[src/rtl/adc_frame_tagger.sv]
// Frames the merged ADC word stream per trigger: header with frame counter, capped data words,
// trailer with word count and overflow flag. Single clock, 2-entry output skid buffer.
module adc_frame_tagger #(
  parameter int         DATA_WIDTH  = 32,
  parameter logic [3:0] HEADER_MARK = 4'h5,
  parameter int         MAX_WORDS   = 1024
) (
  input  logic                  BUS_CLK,
  input  logic                  BUS_RST,
  input  logic                  ENABLE,
  input  logic                  TRIGGER,
  input  logic                  IN_VALID,
  input  logic [DATA_WIDTH-1:0] IN_DATA,
  output logic                  IN_READY,
  output logic                  OUT_VALID,
  output logic [DATA_WIDTH-1:0] OUT_DATA,
  input  logic                  OUT_READY,
  output logic [23:0]           FRAME_CNT,
  output logic [15:0]           DROP_CNT,
  output logic [7:0]            TRIG_MISS_CNT,
  output logic                  BUSY
);

  typedef enum logic [1:0] {
    S_IDLE,
    S_HEADER,
    S_PASS,
    S_TRAILER
  } state_t;

  localparam logic [15:0] MAX_CNT = 16'(MAX_WORDS);

  state_t                state, state_n;
  logic                  trig_q, trig_q2, trig_event;
  logic                  pend, pend_n;
  logic                  close_trig, close_trig_n;
  logic [15:0]           word_cnt, word_cnt_n;
  logic                  ovf, ovf_n;
  logic [23:0]           frame_cnt, frame_cnt_n;
  logic [15:0]           drop_cnt;
  logic [7:0]            miss_cnt;
  logic                  drop_inc, miss_inc;
  logic                  ready_q;

  logic [DATA_WIDTH-1:0] buf_mem [2];
  logic                  wr_ptr, rd_ptr;
  logic [1:0]            buf_cnt, buf_cnt_n;
  logic                  push, pop, space, accept;
  logic [DATA_WIDTH-1:0] push_data;

  assign trig_event = trig_q & ~trig_q2;
  assign accept     = IN_VALID & ready_q;
  assign pop        = (buf_cnt != 2'd0) & OUT_READY;
  assign space      = (buf_cnt != 2'd2) | pop;
  assign buf_cnt_n  = buf_cnt + {1'b0, push} - {1'b0, pop};

  always_comb begin
    // NOTE: every signal gets a default first so no path through the case infers a latch.
    state_n      = state;
    pend_n       = pend;
    close_trig_n = close_trig;
    word_cnt_n   = word_cnt;
    ovf_n        = ovf;
    frame_cnt_n  = frame_cnt;
    drop_inc     = 1'b0;
    miss_inc     = 1'b0;
    push         = 1'b0;
    push_data    = '0;

    unique case (state)
      S_IDLE: begin
        if (accept) drop_inc = 1'b1;
        if (trig_event || pend) begin
          pend_n = pend & trig_event;
          if (ENABLE) state_n = S_HEADER;
        end
      end
      S_HEADER: begin
        if (trig_event && ENABLE) begin
          if (!pend) pend_n = 1'b1;
          else       miss_inc = 1'b1;
        end
        if (space) begin
          push        = 1'b1;
          push_data   = {HEADER_MARK, 4'h0, frame_cnt};
          frame_cnt_n = frame_cnt + 24'd1;
          word_cnt_n  = '0;
          ovf_n       = 1'b0;
          state_n     = S_PASS;
        end
      end
      S_PASS: begin
        if (accept) begin
          if (word_cnt < MAX_CNT) begin
            push       = 1'b1;
            push_data  = IN_DATA;
            word_cnt_n = word_cnt + 16'd1;
          end else begin
            drop_inc = 1'b1;
            ovf_n    = 1'b1;
          end
        end
        // A pending trigger left over from HEADER closes the frame just like a fresh edge.
        if (trig_event || pend || !ENABLE) begin
          state_n      = S_TRAILER;
          close_trig_n = trig_event | pend;
          pend_n       = pend & trig_event;
        end
      end
      S_TRAILER: begin
        if (trig_event && ENABLE) begin
          if (!pend) pend_n = 1'b1;
          else       miss_inc = 1'b1;
        end
        if (space) begin
          push      = 1'b1;
          push_data = {HEADER_MARK, 1'b1, ovf, 10'h0, word_cnt};
          state_n   = (close_trig && ENABLE) ? S_HEADER : S_IDLE;
        end
      end
      default: state_n = S_IDLE;
    endcase

    if (!ENABLE) pend_n = 1'b0;
  end

  always_ff @(posedge BUS_CLK) begin
    if (BUS_RST) begin
      state      <= S_IDLE;
      trig_q     <= 1'b0;
      trig_q2    <= 1'b0;
      pend       <= 1'b0;
      close_trig <= 1'b0;
      word_cnt   <= '0;
      ovf        <= 1'b0;
      frame_cnt  <= '0;
      drop_cnt   <= '0;
      miss_cnt   <= '0;
      ready_q    <= 1'b0;
      // NOTE: the two buffer entries are reset because OUT_DATA must read zero out of reset.
      buf_mem[0] <= '0;
      buf_mem[1] <= '0;
      wr_ptr     <= 1'b0;
      rd_ptr     <= 1'b0;
      buf_cnt    <= '0;
    end else begin
      state      <= state_n;
      trig_q     <= TRIGGER;
      trig_q2    <= trig_q;
      pend       <= pend_n;
      close_trig <= close_trig_n;
      word_cnt   <= word_cnt_n;
      ovf        <= ovf_n;
      frame_cnt  <= frame_cnt_n;
      if (drop_inc && drop_cnt != '1) drop_cnt <= drop_cnt + 16'd1;
      if (miss_inc && miss_cnt != '1) miss_cnt <= miss_cnt + 8'd1;
      // Registered ready: only grant a slot the buffer is guaranteed to have next cycle.
      ready_q    <= (state_n == S_IDLE) || (state_n == S_PASS && buf_cnt_n != 2'd2);
      if (push) begin
        buf_mem[wr_ptr] <= push_data;
        wr_ptr          <= ~wr_ptr;
      end
      if (pop) rd_ptr <= ~rd_ptr;
      buf_cnt    <= buf_cnt_n;
    end
  end

  assign IN_READY      = ready_q;
  assign OUT_VALID     = (buf_cnt != 2'd0);
  assign OUT_DATA      = buf_mem[rd_ptr];
  assign FRAME_CNT     = frame_cnt;
  assign DROP_CNT      = drop_cnt;
  assign TRIG_MISS_CNT = miss_cnt;
  assign BUSY          = (state != S_IDLE) || (buf_cnt != 2'd0);

endmodule

[config.mk]
export PLATFORM = asap7
export DESIGN_NAME = adc_frame_tagger
export DESIGN_NICKNAME = d
export VERILOG_FILES = /design/src/rtl/adc_frame_tagger.sv
export SDC_FILE = /design/constraint.sdc
export NUM_CORES = 1
export LEC_CHECK = 0
export BUFFER_PORTS_ARGS = -buffer_cell BUFx2_ASAP7_75t_R
export CELL_PAD_IN_SITES_DETAIL_PLACEMENT = 1
export CELL_PAD_IN_SITES_GLOBAL_PLACEMENT = 2
export CORE_ASPECT_RATIO = 0.75
export CORE_MARGIN = 1
export CORE_UTILIZATION = 40
export CORNER = BC
export DETAILED_ROUTE_END_ITERATION = 12
export PLACE_DENSITY = 0.95
export SLEW_MARGIN = 30
export SYNTH_ARGS = -nofsm -noshare
export SYNTH_HDL_FRONTEND = slang
export SYNTH_SLANG_ARGS = --single-unit
[constraint.sdc]
# times in ps, capacitances in fF
create_clock -name BUS_CLK -period 501 [get_ports BUS_CLK]
set_input_delay 100.2 -clock BUS_CLK [delete_from_list [all_inputs] [get_ports BUS_CLK]]
set_output_delay 100.2 -clock BUS_CLK [all_outputs]
set_load 2 [all_outputs]
* After elaboration in Yosys (flattened, before gate mapping)
Memories as Yosys holds them, arrays and structs flattened. A register that Yosys moved wholly into a read port is not among the register bits.
Cells that the tools add are included.
** Storage, ports and cells
- Register bits after elaboration :: 76
- RAM bits :: 64
- Bits of input ports :: 38
- Output and inout port bits :: 83
- Memories kept :: 1
** Memory list
- buf_mem :: depth 2, width 32, rd ports 1, clocked after memory_dff 1, wr ports 2, line 45 : logic [DATA_WIDTH-1:0] buf_mem [2];
** Operators by class
- $add $sub $neg :: 6
- Magnitude comparators :: 1
- Eq/ne operators :: 15
- Multiplexer cells :: 45
- Bitwise gates (word level) :: 10
- Reduce and logical (&&, ||, !) cells :: 23
** Operator list (number)
- 2-to-1 mux 32 bit :: 3
- case mux 32 bit (3 select lines) :: 1
- 2-to-1 mux 31 bit :: 2
- 2-to-1 mux 16 bit :: 3
- adder 16 x 1 -> 16 bit, second input constant :: 2
- case mux 16 bit (2 select lines) :: 1
- OR reduction 32 bit :: 1
- 2-to-1 mux 1 bit :: 25
- adder 24 x 1 -> 24 bit, second input constant :: 1
- less-than comparator 16 x 11 -> 1 bit, second input constant :: 1
- != test 16 bit, second input constant :: 1
- != test 2 bit, second input constant :: 8
- 2-to-1 mux 2 bit :: 5
- adder 8 x 1 -> 8 bit, second input constant :: 1
- != test 8 bit, second input constant :: 1
- case mux 2 bit (4 select lines) :: 1
- AND reduction 4 bit :: 2
- equality test 2 bit, second input constant :: 3
- case mux 1 bit (2 select lines) :: 3
- nonzero test 2 bit :: 3
- logical AND 1 bit :: 5
- bitwise AND 1 bit :: 4
- zero test 2 bit :: 2
- logical OR 1 bit :: 4
- other kinds (11) :: 17

* Depth between registers and ports, before layout
Gate-level depths: netlist of run 1.
- Depth in word-level cells :: 10
- Depth in mapped cells :: 9

* Worst setup path before layout of run 1
OpenSTA, ideal clock, no wires.
- Kind :: input to register
- Start point :: input port OUT_READY
- End point :: memory buf_mem[1][18]
- Library setup time :: 15.1 ps
- Arrival :: 259.8 ps
- Data required time :: 485.9 ps
- Path slack :: 226.2 ps
- Cell stages on the path :: 7
- Buffers on the path :: 3
- Cells stage by stage :: BUFx2 -> OR3x1 -> AO32x1 -> BUFx3 -> NAND2x1 -> BUFx2 -> OA21x2
** RTL lines
- start, declared :: line 17 : input logic OUT_READY,
- end, declared :: line 45

==> reports/metrics.csv, run 1 <==
stage,metric,value,unit
status,outcome,completed,
power,combinational cell fraction of total power,11.5,%
placement,detailed placement HPWL,1.75,mm
sta,FMAX,2850,MHz
logic_synthesis,Yosys warnings,1,
route,drt pass-1 iters,4,
clock_tree,Root Driver,BUFx4,
grt,first-pass GRT wire length,3.82,mm
power,net switching power,272,uW
power,sw frac,25.6,%
clock_tree,Max Buffers Root-to-Sink,2,
floorplanning,chip width,20.9,microns
critical_path,endpoint class of the critical path,primary output,
flow_run,Max-Cap Viols,0,
power,clock share of power,46.3,%
cells_and_area,area of the multi-input gates,55.2,sq um
floorplanning,die area,337,sq um
sta,Max Slew Vio Count,0,
placement,pre-CTS setup slack,161,ps
clock_tree,PostCTS Resize Cnt,0,
grt,GR Overflow Total,0,
sta,worst slew pin tran,209,ps
floorplanning,starting density of the core,40.4,%
critical_path,startpoint types,flip-flop,
placement,GP Congestion,0.556,
logic_synthesis,post-synth cell types,41,
cells_and_area,ratio of cells with drive above 1 in the final layout,34.1,%
route,DRT iter0 DRCs,183,
sta,"Hold Vio Cnt, Final",0,
min_path,hold path start,buf_mem[0][9],
logic_synthesis,Post-Syn Area,107,sq um
cells_and_area,Non-Filler Instances,1053,
power,VDD IR-drop max,2700,uV
floorplanning,core area,264,sq um
power,sequential share of power,42.1,%
clock_tree,CTS buffer count,17,
route,M2 Wirelength,1.06,mm
cells_and_area,Layout fillers,1687,
sta,Final TNS setup,0,ps
clock_tree,TritonCTS clock tree,done,
route,drt wl/cell,2.33,microns
route,WL M3,1.09,mm
logic_synthesis,syn nets,886,
grt,GRT Overall Usage,8.78,%
placement,Port Buffers,120,
logic_synthesis,Syn Inst Count,848,
logic_synthesis,sequential-to-total area share from yosys stat,38.6,%
critical_path,worst path required time,401,ps
floorplanning,Ports,121,
logic_synthesis,Syn Area/Cell,0.126,sq um
clock_tree,clock-pin slew on the worst setup and hold paths,12,ps
cells_and_area,Storage cell area,41.1,sq um
clock_tree,H-Tree Depth,4,
sta,endpoints failing setup,0,
sta,Tmin final,351,ps
critical_path,critical path class,reg2out,
sta,post-route setup slack,150,ps
logic_synthesis,"flops & latches, synth",141,
sta,Final period util,70.0,%
clock_tree,post-CTS setup repair buffer count,0,
route,M4 WL,235,microns
power,leakage,78.7,nW
grt,vias in the first global route,7420,
route,Routed WL,2.46,mm
power,PnR Total Power,1.06,mW
route,vias post-DR,8069,
min_path,HP Class,reg2reg,
route,number of nets with antenna violations after routing,0,
clock_tree,cts hold-fix bufs,0,
clock_tree,CTS Sinks,141,
sta,Max-slew headroom,34.6,%
cells_and_area,Area Growth Syn to Fin,13.3,%
route,vias per std cell,7.66,
grt,largest net degree at the start of global routing,42,
critical_path,arrival time at the worst endpoint,251,ps
power,internal power,791,uW
cells_and_area,n_diodes,0,
sta,skew final,3.97,ps
floorplanning,Rows,52,
placement,Placed Cells,1021,
floorplanning,DIE HEIGHT,16.1,microns
route,drt drc,0,
critical_path,Worst Path Max Fanout,36,
clock_tree,Clock Latency Late Sink,63,ps
power,PD cells,8790,nW/um^2
critical_path,RR Startpoint,state[0],
sta,RSZ-0062 raised after global routing,false,
cells_and_area,Layout Nets,974,
==> final timing paths <==
kind,endpoint,slack [ps],depth (start not counted)
setup / recovery,OUT_DATA[12],150,4
hold / removal,buf_mem[0][9],37,1
setup reg to reg,buf_mem[0][8],206,4
hold reg to reg,buf_mem[0][9],37,1
==> cells by family after synthesis <==
kind of cell	after synthesis	share of synthesized area, %
AND/OR/NAND/NOR	265	23.4
AO/OA/AOI/OAI	242	26.5
buffers and inverters	188	9.69
flip-flops	141	38.6
XOR/XNOR	12	1.82
==> layout by cell type, fill, tap and decap left out, types with 3 or more instances in the layout <==
cell type,netlist,routed
AO31x2,3,3
OR3x4,4,4
INVx1,128,127
BUFx3,5,9
AND4x1,5,5
OAI21x1,24,24
OAI22x1,14,14
AND2x2,21,21
OR4x2,7,7
OR2x2,21,21
AO33x2,5,5
NAND3x1,5,5
OR3x1,26,26
BUFx10,0,16
DFFHQNx1,141,140
AO22x1,29,29
OR4x1,15,15
AND3x1,41,41
NAND2x1,59,59
AOI221x1,6,6
INVx3,0,4
OR5x1,8,8
AO32x1,17,17
OA21x2,65,65
AND5x1,8,8
OA211x2,15,15
NOR2x1,36,36
AND3x2,3,3
BUFx2,51,121
AO21x1,44,44
AOI21x1,13,13
XNOR2x2,11,11
BUFx24,0,3
==> Yosys cell counts (all sizes together) <==
library cell / count / share of area [%]
DFFHQN: 141 / 39
INV: 128 / 5.3
OA21: 65 / 6.2
BUF: 60 / 4.4
NAND2: 59 / 4.8
AND3: 44 / 3.7
AO21: 44 / 3.6
NOR2: 36 / 3.0
OR3: 31 / 2.7
AO22: 29 / 3.6
OAI21: 24 / 2.6
OR2: 23 / 1.9
OR4: 22 / 2.2
AND2: 21 / 1.7
AO32: 17 / 1.9
OA211: 15 / 1.6
OAI22: 14 / 1.9
AOI21: 13 / 1.4
XNOR2: 12 / 1.8
AND5: 8 / 0.88
OR5: 8 / 0.88
AND4: 6 / 0.59
AOI221: 6 / 1.1
AO33: 5 / 0.68
NAND3: 5 / 0.75
AO31: 3 / 0.66
AO221: 2 / 0.27
AOI211: 2 / 0.33
NOR3: 2 / 0.30
AOI22: 1 / 0.14
OA221: 1 / 0.22
OA31: 1 / 0.21
==> sequential cells by signal (all words and copies together) (netlist names), named ones only <==
signal	flops
buf_mem	64
FRAME_CNT	24
DROP_CNT	16
word_cnt	16
TRIG_MISS_CNT	8
buf_cnt	2
state	2
IN_READY	1
close_trig	1
ovf	1
pend	1
rd_ptr	1
trig_q	1
trig_q2	1
wr_ptr	1
==> layer usage <==
metal  vias up  GRT usage, %  part of all wire, %
M2        4431          21.8                   43
M6           0             0                    0
M4          88          3.11                  9.6
M7           -             0                    0
M5           2          2.22                  2.9
M3         447          15.9                   44
M1        3101             -                    -
==> per-stage QoR <==
| step | utilization (%) | area [sq um] | hold slack (ps) |
|---|---|---|---|
| floorplan | - | 107 | 35.8 |
| detailed placement | 43.4 | 114 | 37.0 |
| global route | 45.8 | 121 | 38.4 |
| global placement | 43.4 | 114 | 36.7 |
| finish | 45.8 | 121 | 37.5 |
| CTS | 45.8 | 121 | 37.2 |
==> worst max-delay path, stage by stage, from the launching register on <==
cell and delay, ps:
DFFHQNx2 77, BUFx3 45, NAND2x1 16, OA21x2 17, BUFx2 15
==> final cells by class <==
cell class	instances	share of cell area, %
repair buffers	129	7.89
clock buffers	24	4.32
inverters	128	4.64
flip-flops and latches	141	34.0
multi-input cells	519	45.7
clock inverters	8	0.941
well taps	104	2.51
==> power groups by stage <==
stage	sequential, mW	combinational (mW)	clock [mW]
global route	0.448	0.128	0.509
detailed placement	0.461	0.122	0
floorplan	0.455	0.106	0
global placement	0.461	0.122	0
CTS	0.448	0.123	0.495
finish	0.448	0.123	0.493
No activity file was read; power rests on OpenSTA's default activity.
==> run 2, diff against run 1 <==
ABC_AREA = 1   (was not set)
CORE_UTILIZATION = 38   (was 40)
PLACE_DENSITY = 0.93   (was 0.95)
clock period = 340 ps   (was 501 ps; I/O delays follow)
==> run 2 against run 1 <==
Die area increased by 5.8%. Power increased by 42%. Via count decreased by 8.3%. Combinational power hardly changed. Largest power group unchanged. Clock power grew 51%. Sequential power is 44% higher. Final cell count is 0.28% higher. Design area grew 1.7%. Non-clock buffer count is 5 higher. Clock skew is 0.22 ps higher.
==> reports/metrics.csv, run 2 <==
stage,metric,value,unit,change
clock_tree,H-Tree Depth,4,,unchanged
logic_synthesis,top_reg_cell synth,DFFHQNx1,,
cells_and_area,Reg with most FFs,buf_mem,,
logic_synthesis,Post-Syn Area,108,sq um,+1.2%
power,combinational cell fraction of total power,7.9,%,-3.6 points
logic_synthesis,Yosys top cell by area,DFFHQNx1,,
critical_path,startpoint types,flip-flop,,
clock_tree,CTS buffer count,17,,unchanged
grt,largest net degree at the start of global routing,47,,+12%
logic_synthesis,most numerous cell in the Yosys netlist,DFFHQNx1,,
sta,Final TNS setup,0,ps,unchanged
route,vias post-DR,7403,,-8.3%
clock_tree,Clock Latency Late Sink,63,ps,about the same
critical_path,worst path required time,272,ps,-129 ps
logic_synthesis,Synth top area share,38.1,%,-0.46 points
route,drt drc,0,,unchanged
logic_synthesis,syn nets,861,,-2.8%
power,net switching power,366,uW,+34%
flow_run,Max-Cap Viols,0,,unchanged
floorplanning,chip width,21.5,microns,+2.9%
floorplanning,core area,277,sq um,+5.1%
grt,first-pass GRT wire length,3.63,mm,-5.0%
critical_path,Slowest cell on crit path,DFFHQNx2,,
power,sequential share of power,42.8,%,+0.7 points
logic_synthesis,Syn Area/Cell,0.131,sq um,+4.3%
sta,FMAX,3340,MHz,
cells_and_area,Layout Nets,975,,+0.10%
floorplanning,DIE HEIGHT,16.6,microns,+2.8%
grt,GR Overflow Total,0,,unchanged
cells_and_area,"commonest cells after routing, fill and taps aside","DFFHQNx1, INVx1, BUFx2",,
floorplanning,Ports,121,,unchanged
status,outcome,completed,,
power,sw frac,24.3,%,-1.3 points
route,drt wl/cell,2.18,microns,-6.7%
sta,Max-slew headroom,57.4,%,+23 points
critical_path,Worst Path Max Fanout,28,,-22%
clock_tree,cts hold-fix bufs,0,,unchanged
floorplanning,starting density of the core,38.9,%,-1.5 points
logic_synthesis,sequential-to-total area share from yosys stat,38.1,%,-0.46 points
power,internal power,1.14,mW,+45%
sta,Tmin final,299,ps,
critical_path,critical path class,reg2out,,
route,vias per std cell,7.01,,-8.5%
sta,Max Slew Vio Count,0,,unchanged
cells_and_area,ratio of cells with drive above 1 in the final layout,26.8,%,-7.3 points
clock_tree,CTS Sinks,141,,unchanged
critical_path,CP peak stage delay,80,ps,+3 ps
critical_path,endpoint class of the critical path,primary output,,
route,drt pass-1 iters,3,,-1
logic_synthesis,Post-synth top cells,"DFFHQNx1, INVx1, NOR2x1, OAI22x1, AO21x1",,
logic_synthesis,"flops & latches, synth",141,,unchanged
logic_synthesis,Yosys warnings,1,,unchanged
cells_and_area,Layout fillers,1739,,+3.1%
placement,Port Buffers,120,,unchanged
power,PD cells,12300,nW/um^2,+40%
critical_path,crit-path cells,BUFx6f > NAND2x1 > OA21x2 > BUFx2,,
critical_path,arrival time at the worst endpoint,231,ps,-20 ps
clock_tree,post-CTS setup repair buffer count,0,,unchanged
min_path,HP Class,in2reg,,
clock_tree,Root Driver,BUFx4,,
power,VDD IR-drop max,4250,uV,+57%
clock_tree,TritonCTS clock tree,done,,
clock_tree,clock-pin slew on the worst setup and hold paths,12,ps,about the same
placement,GP Congestion,0.548,,-1.5%
sta,RSZ-0062 raised after global routing,false,,
floorplanning,Rows,53,,+1.9%
clock_tree,Max Buffers Root-to-Sink,2,,unchanged
cells_and_area,"commonest non-fill, non-tap cell in the layout",DFFHQNx1,,
sta,Final period util,87.9,%,
cells_and_area,Util after Layout,44.3,%,-1.5 points
grt,vias in the first global route,7183,,-3.2%
sta,worst slew pin tran,136,ps,-72.9 ps
logic_synthesis,post-synth cell types,40,,-2.4%
route,number of nets with antenna violations after routing,0,,unchanged
cells_and_area,Largest register FFs,64,,unchanged
sta,"Hold Vio Cnt, Final",0,,unchanged
route,Routed WL,2.30,mm,-6.4%
clock_tree,PostCTS Resize Cnt,0,,unchanged
floorplanning,die area,356,sq um,+5.8%
logic_synthesis,Synth area leaders,"DFFHQNx1, NOR2x1, OAI22x1",,
cells_and_area,n_diodes,0,,unchanged
power,clock share of power,49.3,%,+3.0 points
grt,GRT Overall Usage,7.95,%,-0.83 points
sta,endpoints failing setup,0,,unchanged
logic_synthesis,Syn Inst Count,823,,-2.9%
cells_and_area,Area Growth Syn to Fin,13.9,%,
sta,skew final,4.19,ps,+0.221 ps
placement,detailed placement HPWL,1.75,mm,+0.25%
logic_synthesis,"FFs w/ async S/R, synth",0,%,unchanged
route,DRT iter0 DRCs,115,,-37%
power,leakage,74.6,nW,-5.2%
-- run 2: final cells by class --
type / instances / area [sq um] / area share [%]
tap: 106 / 3.09 / 2.52
sequential: 141 / 41.1 / 33.5
timing repair buffer: 134 / 10.2 / 8.30
clock buffer: 25 / 5.45 / 4.44
clock inverter: 7 / 1.08 / 0.878
inverter: 137 / 6.14 / 4.99
multi-input combinational: 506 / 55.8 / 45.4
-- run 2: metrics by stage --
step	cells	setup slack, ps	total power [mW]	cell area [sq um]	hold slack [ps]
floorplan	823	119	0.765	108	34.5
global placement	1024	63.5	0.786	116	35.6
detailed placement	1024	59.7	0.786	116	35.6
CTS	1056	39.0	1.52	123	14.0
global route	1056	31.9	1.54	123	13.2
finish	1056	41.0	1.51	123	17.0
-- run 2: worst max-delay path, delay by kind of cell (launching register included) --
kind | cells | cell delay (ps)
DFF | 1 | 80
buffers and inverters | 2 | 52
and+or+nand+nor | 1 | 13
AOI/OAI and AO/OA | 1 | 16
-- run 2: path summary, 6_finish.rpt --
kind             startpoint             end  slack (ps)  cells after the start
max               flip-flop    OUT_DATA[24]          41                      4
min                 TRIGGER          trig_q          17                      2
max reg2reg        state[1]  buf_mem[1][15]          82                      8
min reg2reg  buf_mem[0][11]  buf_mem[0][11]          36                      1
-- run 2: cell families after synthesis --
kind of cell | share of synthesized area [%]
compound gates | 26.9
xor+xnor | 0.892
buf+inv | 10.2
flops | 38.1
simple gates | 23.9
-- run 2: power groups by stage --
| stage | combinational [mW] | sequential (mW) | clock [mW] |
|---|---|---|---|
| after global placement | 0.120 | 0.666 | 0 |
| after CTS | 0.121 | 0.646 | 0.751 |
| after detailed placement | 0.121 | 0.666 | 0 |
| after floorplan | 0.104 | 0.661 | 0 |
| after global routing | 0.126 | 0.646 | 0.769 |
| final | 0.120 | 0.646 | 0.743 |
-- run 2: per-layer routing --
metal / routed length (microns) / GRT usage [%] / up-vias
M1: - / - / 2948
M4: 172 / 3.04 / 91
M6: 0 / 0 / 0
M7: 0 / 0 / -
M3: 1070 / 15.2 / 302
M2: 988 / 18.8 / 4062
M5: 69 / 1.82 / 0
==> run 3, diff against run 2 <==
CORE_MARGIN = 1.5   (was 1)
CORE_UTILIZATION = 30   (was 38)
PLACE_DENSITY = 0.79   (was 0.93)
clock period = 320 ps   (was 340 ps; I/O delays follow)
==> run 3 against run 2 <==
Clock-buffer cell count rose by 2. Largest power group unchanged. Register-to-register slack worse by 23 ps. Non-clock buffer count decreased by 2. Flip-flop and latch count unchanged. Sequential power grew 6.0%. Die area up 36%. Critical endpoint unchanged. Final cell count rose by 1.1%. Critical path type unchanged. Highest routed layer unchanged. Clock power increased by 33%. Critical path depth stayed put. First-iteration DRC count shrank 10%. Largest cell class unchanged.
==> reports/metrics.csv, run 3 (synthesis results as in run 2) <==
stage,metric,value,unit,change
cells_and_area,Layout fillers,1986,,+14%
sta,Final period util,85.3,%,
cells_and_area,Largest register FFs,64,,unchanged
min_path,HP Class,in2reg,,
critical_path,crit-path cells,BUFx6f > NAND2x1 > OA21x2 > BUFx2,,
cells_and_area,Storage cell area,41.1,sq um,unchanged
cells_and_area,Layout Nets,973,,-0.21%
critical_path,critical path class,reg2out,,
critical_path,worst path required time,256,ps,-16 ps
placement,Port Buffers,120,,unchanged
route,vias per std cell,6.90,,-1.5%
route,drt pass-1 iters,2,,-1
route,DRT iter0 DRCs,103,,-10%
cells_and_area,Non-Filler Instances,1068,,+1.1%
cells_and_area,"commonest non-fill, non-tap cell in the layout",DFFHQNx1,,
route,drt wl/cell,2.35,microns,+8.0%
clock_tree,clock-pin slew on the worst setup and hold paths,10,ps,-2 ps
sta,RSZ-0062 raised after global routing,false,,
floorplanning,starting density of the core,30.5,%,-8.4 points
power,VDD IR-drop max,7030,uV,+65%
placement,GP Congestion,0.534,,-2.5%
route,number of nets with antenna violations after routing,0,,unchanged
flow_run,Max-Cap Viols,0,,unchanged
floorplanning,die area,484,sq um,+36%
sta,endpoints failing setup,0,,unchanged
floorplanning,Rows,60,,+13%
critical_path,startpoint types,flip-flop,,
clock_tree,Root Driver,BUFx8,,
critical_path,Slowest cell on crit path,DFFHQNx2,,
critical_path,endpoint class of the critical path,primary output,,
clock_tree,Max Buffers Root-to-Sink,2,,unchanged
placement,Placed Cells,1036,,+1.2%
floorplanning,chip width,24.9,microns,+16%
critical_path,arrival time at the worst endpoint,209,ps,-22 ps
route,vias post-DR,7373,,-0.41%
grt,first-pass GRT wire length,3.86,mm,+6.4%
critical_path,CP peak stage delay,41,ps,-39 ps
sta,Tmin final,273,ps,
grt,GR Overflow Total,0,,unchanged
sta,"Hold Vio Cnt, Final",0,,unchanged
cells_and_area,n_diodes,0,,unchanged
power,PD cells,14500,nW/um^2,+18%
placement,detailed placement HPWL,1.93,mm,+10%
floorplanning,DIE HEIGHT,19.4,microns,+17%
route,drt drc,0,,unchanged
sta,Max-slew headroom,59.5,%,+2.1 points
clock_tree,TritonCTS clock tree,done,,
floorplanning,core area,354,sq um,+28%
cells_and_area,Reg with most FFs,buf_mem,,
grt,largest net degree at the start of global routing,65,,+38%
power,leakage,76.5,nW,+2.5%
grt,vias in the first global route,6895,,-4.0%
clock_tree,cts hold-fix bufs,0,,unchanged
clock_tree,Clock Latency Late Sink,60,ps,-3 ps
critical_path,FF-to-FF setup slack,59,ps,-23 ps
cells_and_area,area of the multi-input gates,55.8,sq um,unchanged
critical_path,Worst Path Max Fanout,64,,+130%
sta,skew final,5.30,ps,+1.11 ps
sta,Final TNS setup,0,ps,unchanged
clock_tree,CTS Sinks,141,,unchanged
cells_and_area,Area Growth Syn to Fin,15.5,%,
cells_and_area,"commonest cells after routing, fill and taps aside","DFFHQNx1, INVx1, BUFx2",,
sta,worst slew pin tran,130,ps,-6.76 ps
clock_tree,post-CTS setup repair buffer count,0,,unchanged
cells_and_area,ratio of cells with drive above 1 in the final layout,26.7,%,-0.15 points
placement,dpl cell area,117,sq um,+0.30%
clock_tree,H-Tree Depth,4,,unchanged
sta,FMAX,3660,MHz,
grt,GRT Overall Usage,6.32,%,-1.6 points
clock_tree,PostCTS Resize Cnt,0,,unchanged
sta,Max Slew Vio Count,0,,unchanged
route,Routed WL,2.51,mm,+9.2%
status,outcome,completed,,
cells_and_area,"Design Area, Final",125,sq um,+1.4%
clock_tree,CTS buffer count,17,,unchanged
floorplanning,Ports,121,,unchanged
run 3: worst paths after layout:
check             endpoint  depth (start not counted)          start
max           OUT_DATA[24]                          4      flip-flop
min                 trig_q                          2        TRIGGER
min reg2reg  buf_mem[0][6]                          1  buf_mem[0][6]
max reg2reg   DROP_CNT[10]                          8    DROP_CNT[0]
run 3: final cells by class:
| class | count | area share [%] |
|---|---|---|
| well taps | 120 | 2.81 |
| clock inverters | 5 | 0.351 |
| clock buffers | 27 | 5.98 |
| repair buffers | 132 | 8.14 |
| flip-flops and latches | 141 | 33.0 |
| multi-input cells | 506 | 44.8 |
| inverters | 137 | 4.93 |
run 3: critical path: cells and delay by family, from the launching register on:
kind / cells / cell delay (ps)
buffers and inverters: 2 / 44
flip-flops: 1 / 41
AND/OR/NAND/NOR: 1 / 21
AO/OA/AOI/OAI: 1 / 18
run 3: per-layer routing:
layer	routed length [microns]	share of wire [%]	vias up	track usage, %
M1	-	-	2944	-
M2	1140	45	4028	15.2
M3	1090	43	303	11.4
M4	180	7.2	98	2.53
M5	104	4.1	0	1.95
M6	0	0	0	0
M7	0	0	-	0
run 3: power breakdown:
part | total, mW | switching, mW | internal [mW]
logic | 0.131 | 0.0870 | 0.0438
clock network | 0.990 | 0.318 | 0.671
registers | 0.685 | 0.00818 | 0.677
total | 1.81 | 0.413 | 1.39
run 3: metrics by stage:
| step | power [mW] | setup WS [ps] | utilization, % | hold slack [ps] |
|---|---|---|---|---|
| 2_1_floorplan | 0.812 | 103 | - | 34.5 |
| 3_3_place_gp | 0.836 | 55.3 | 32.9 | 35.6 |
| 3_5_place_dp | 0.836 | 52.6 | 32.9 | 35.5 |
| 4_1_cts | 1.82 | 55.8 | 35.2 | 13.9 |
| 5_1_grt | 1.85 | 41.6 | 35.2 | 12.1 |
| 6_report | 1.81 | 46.9 | 35.2 | 16.4 |
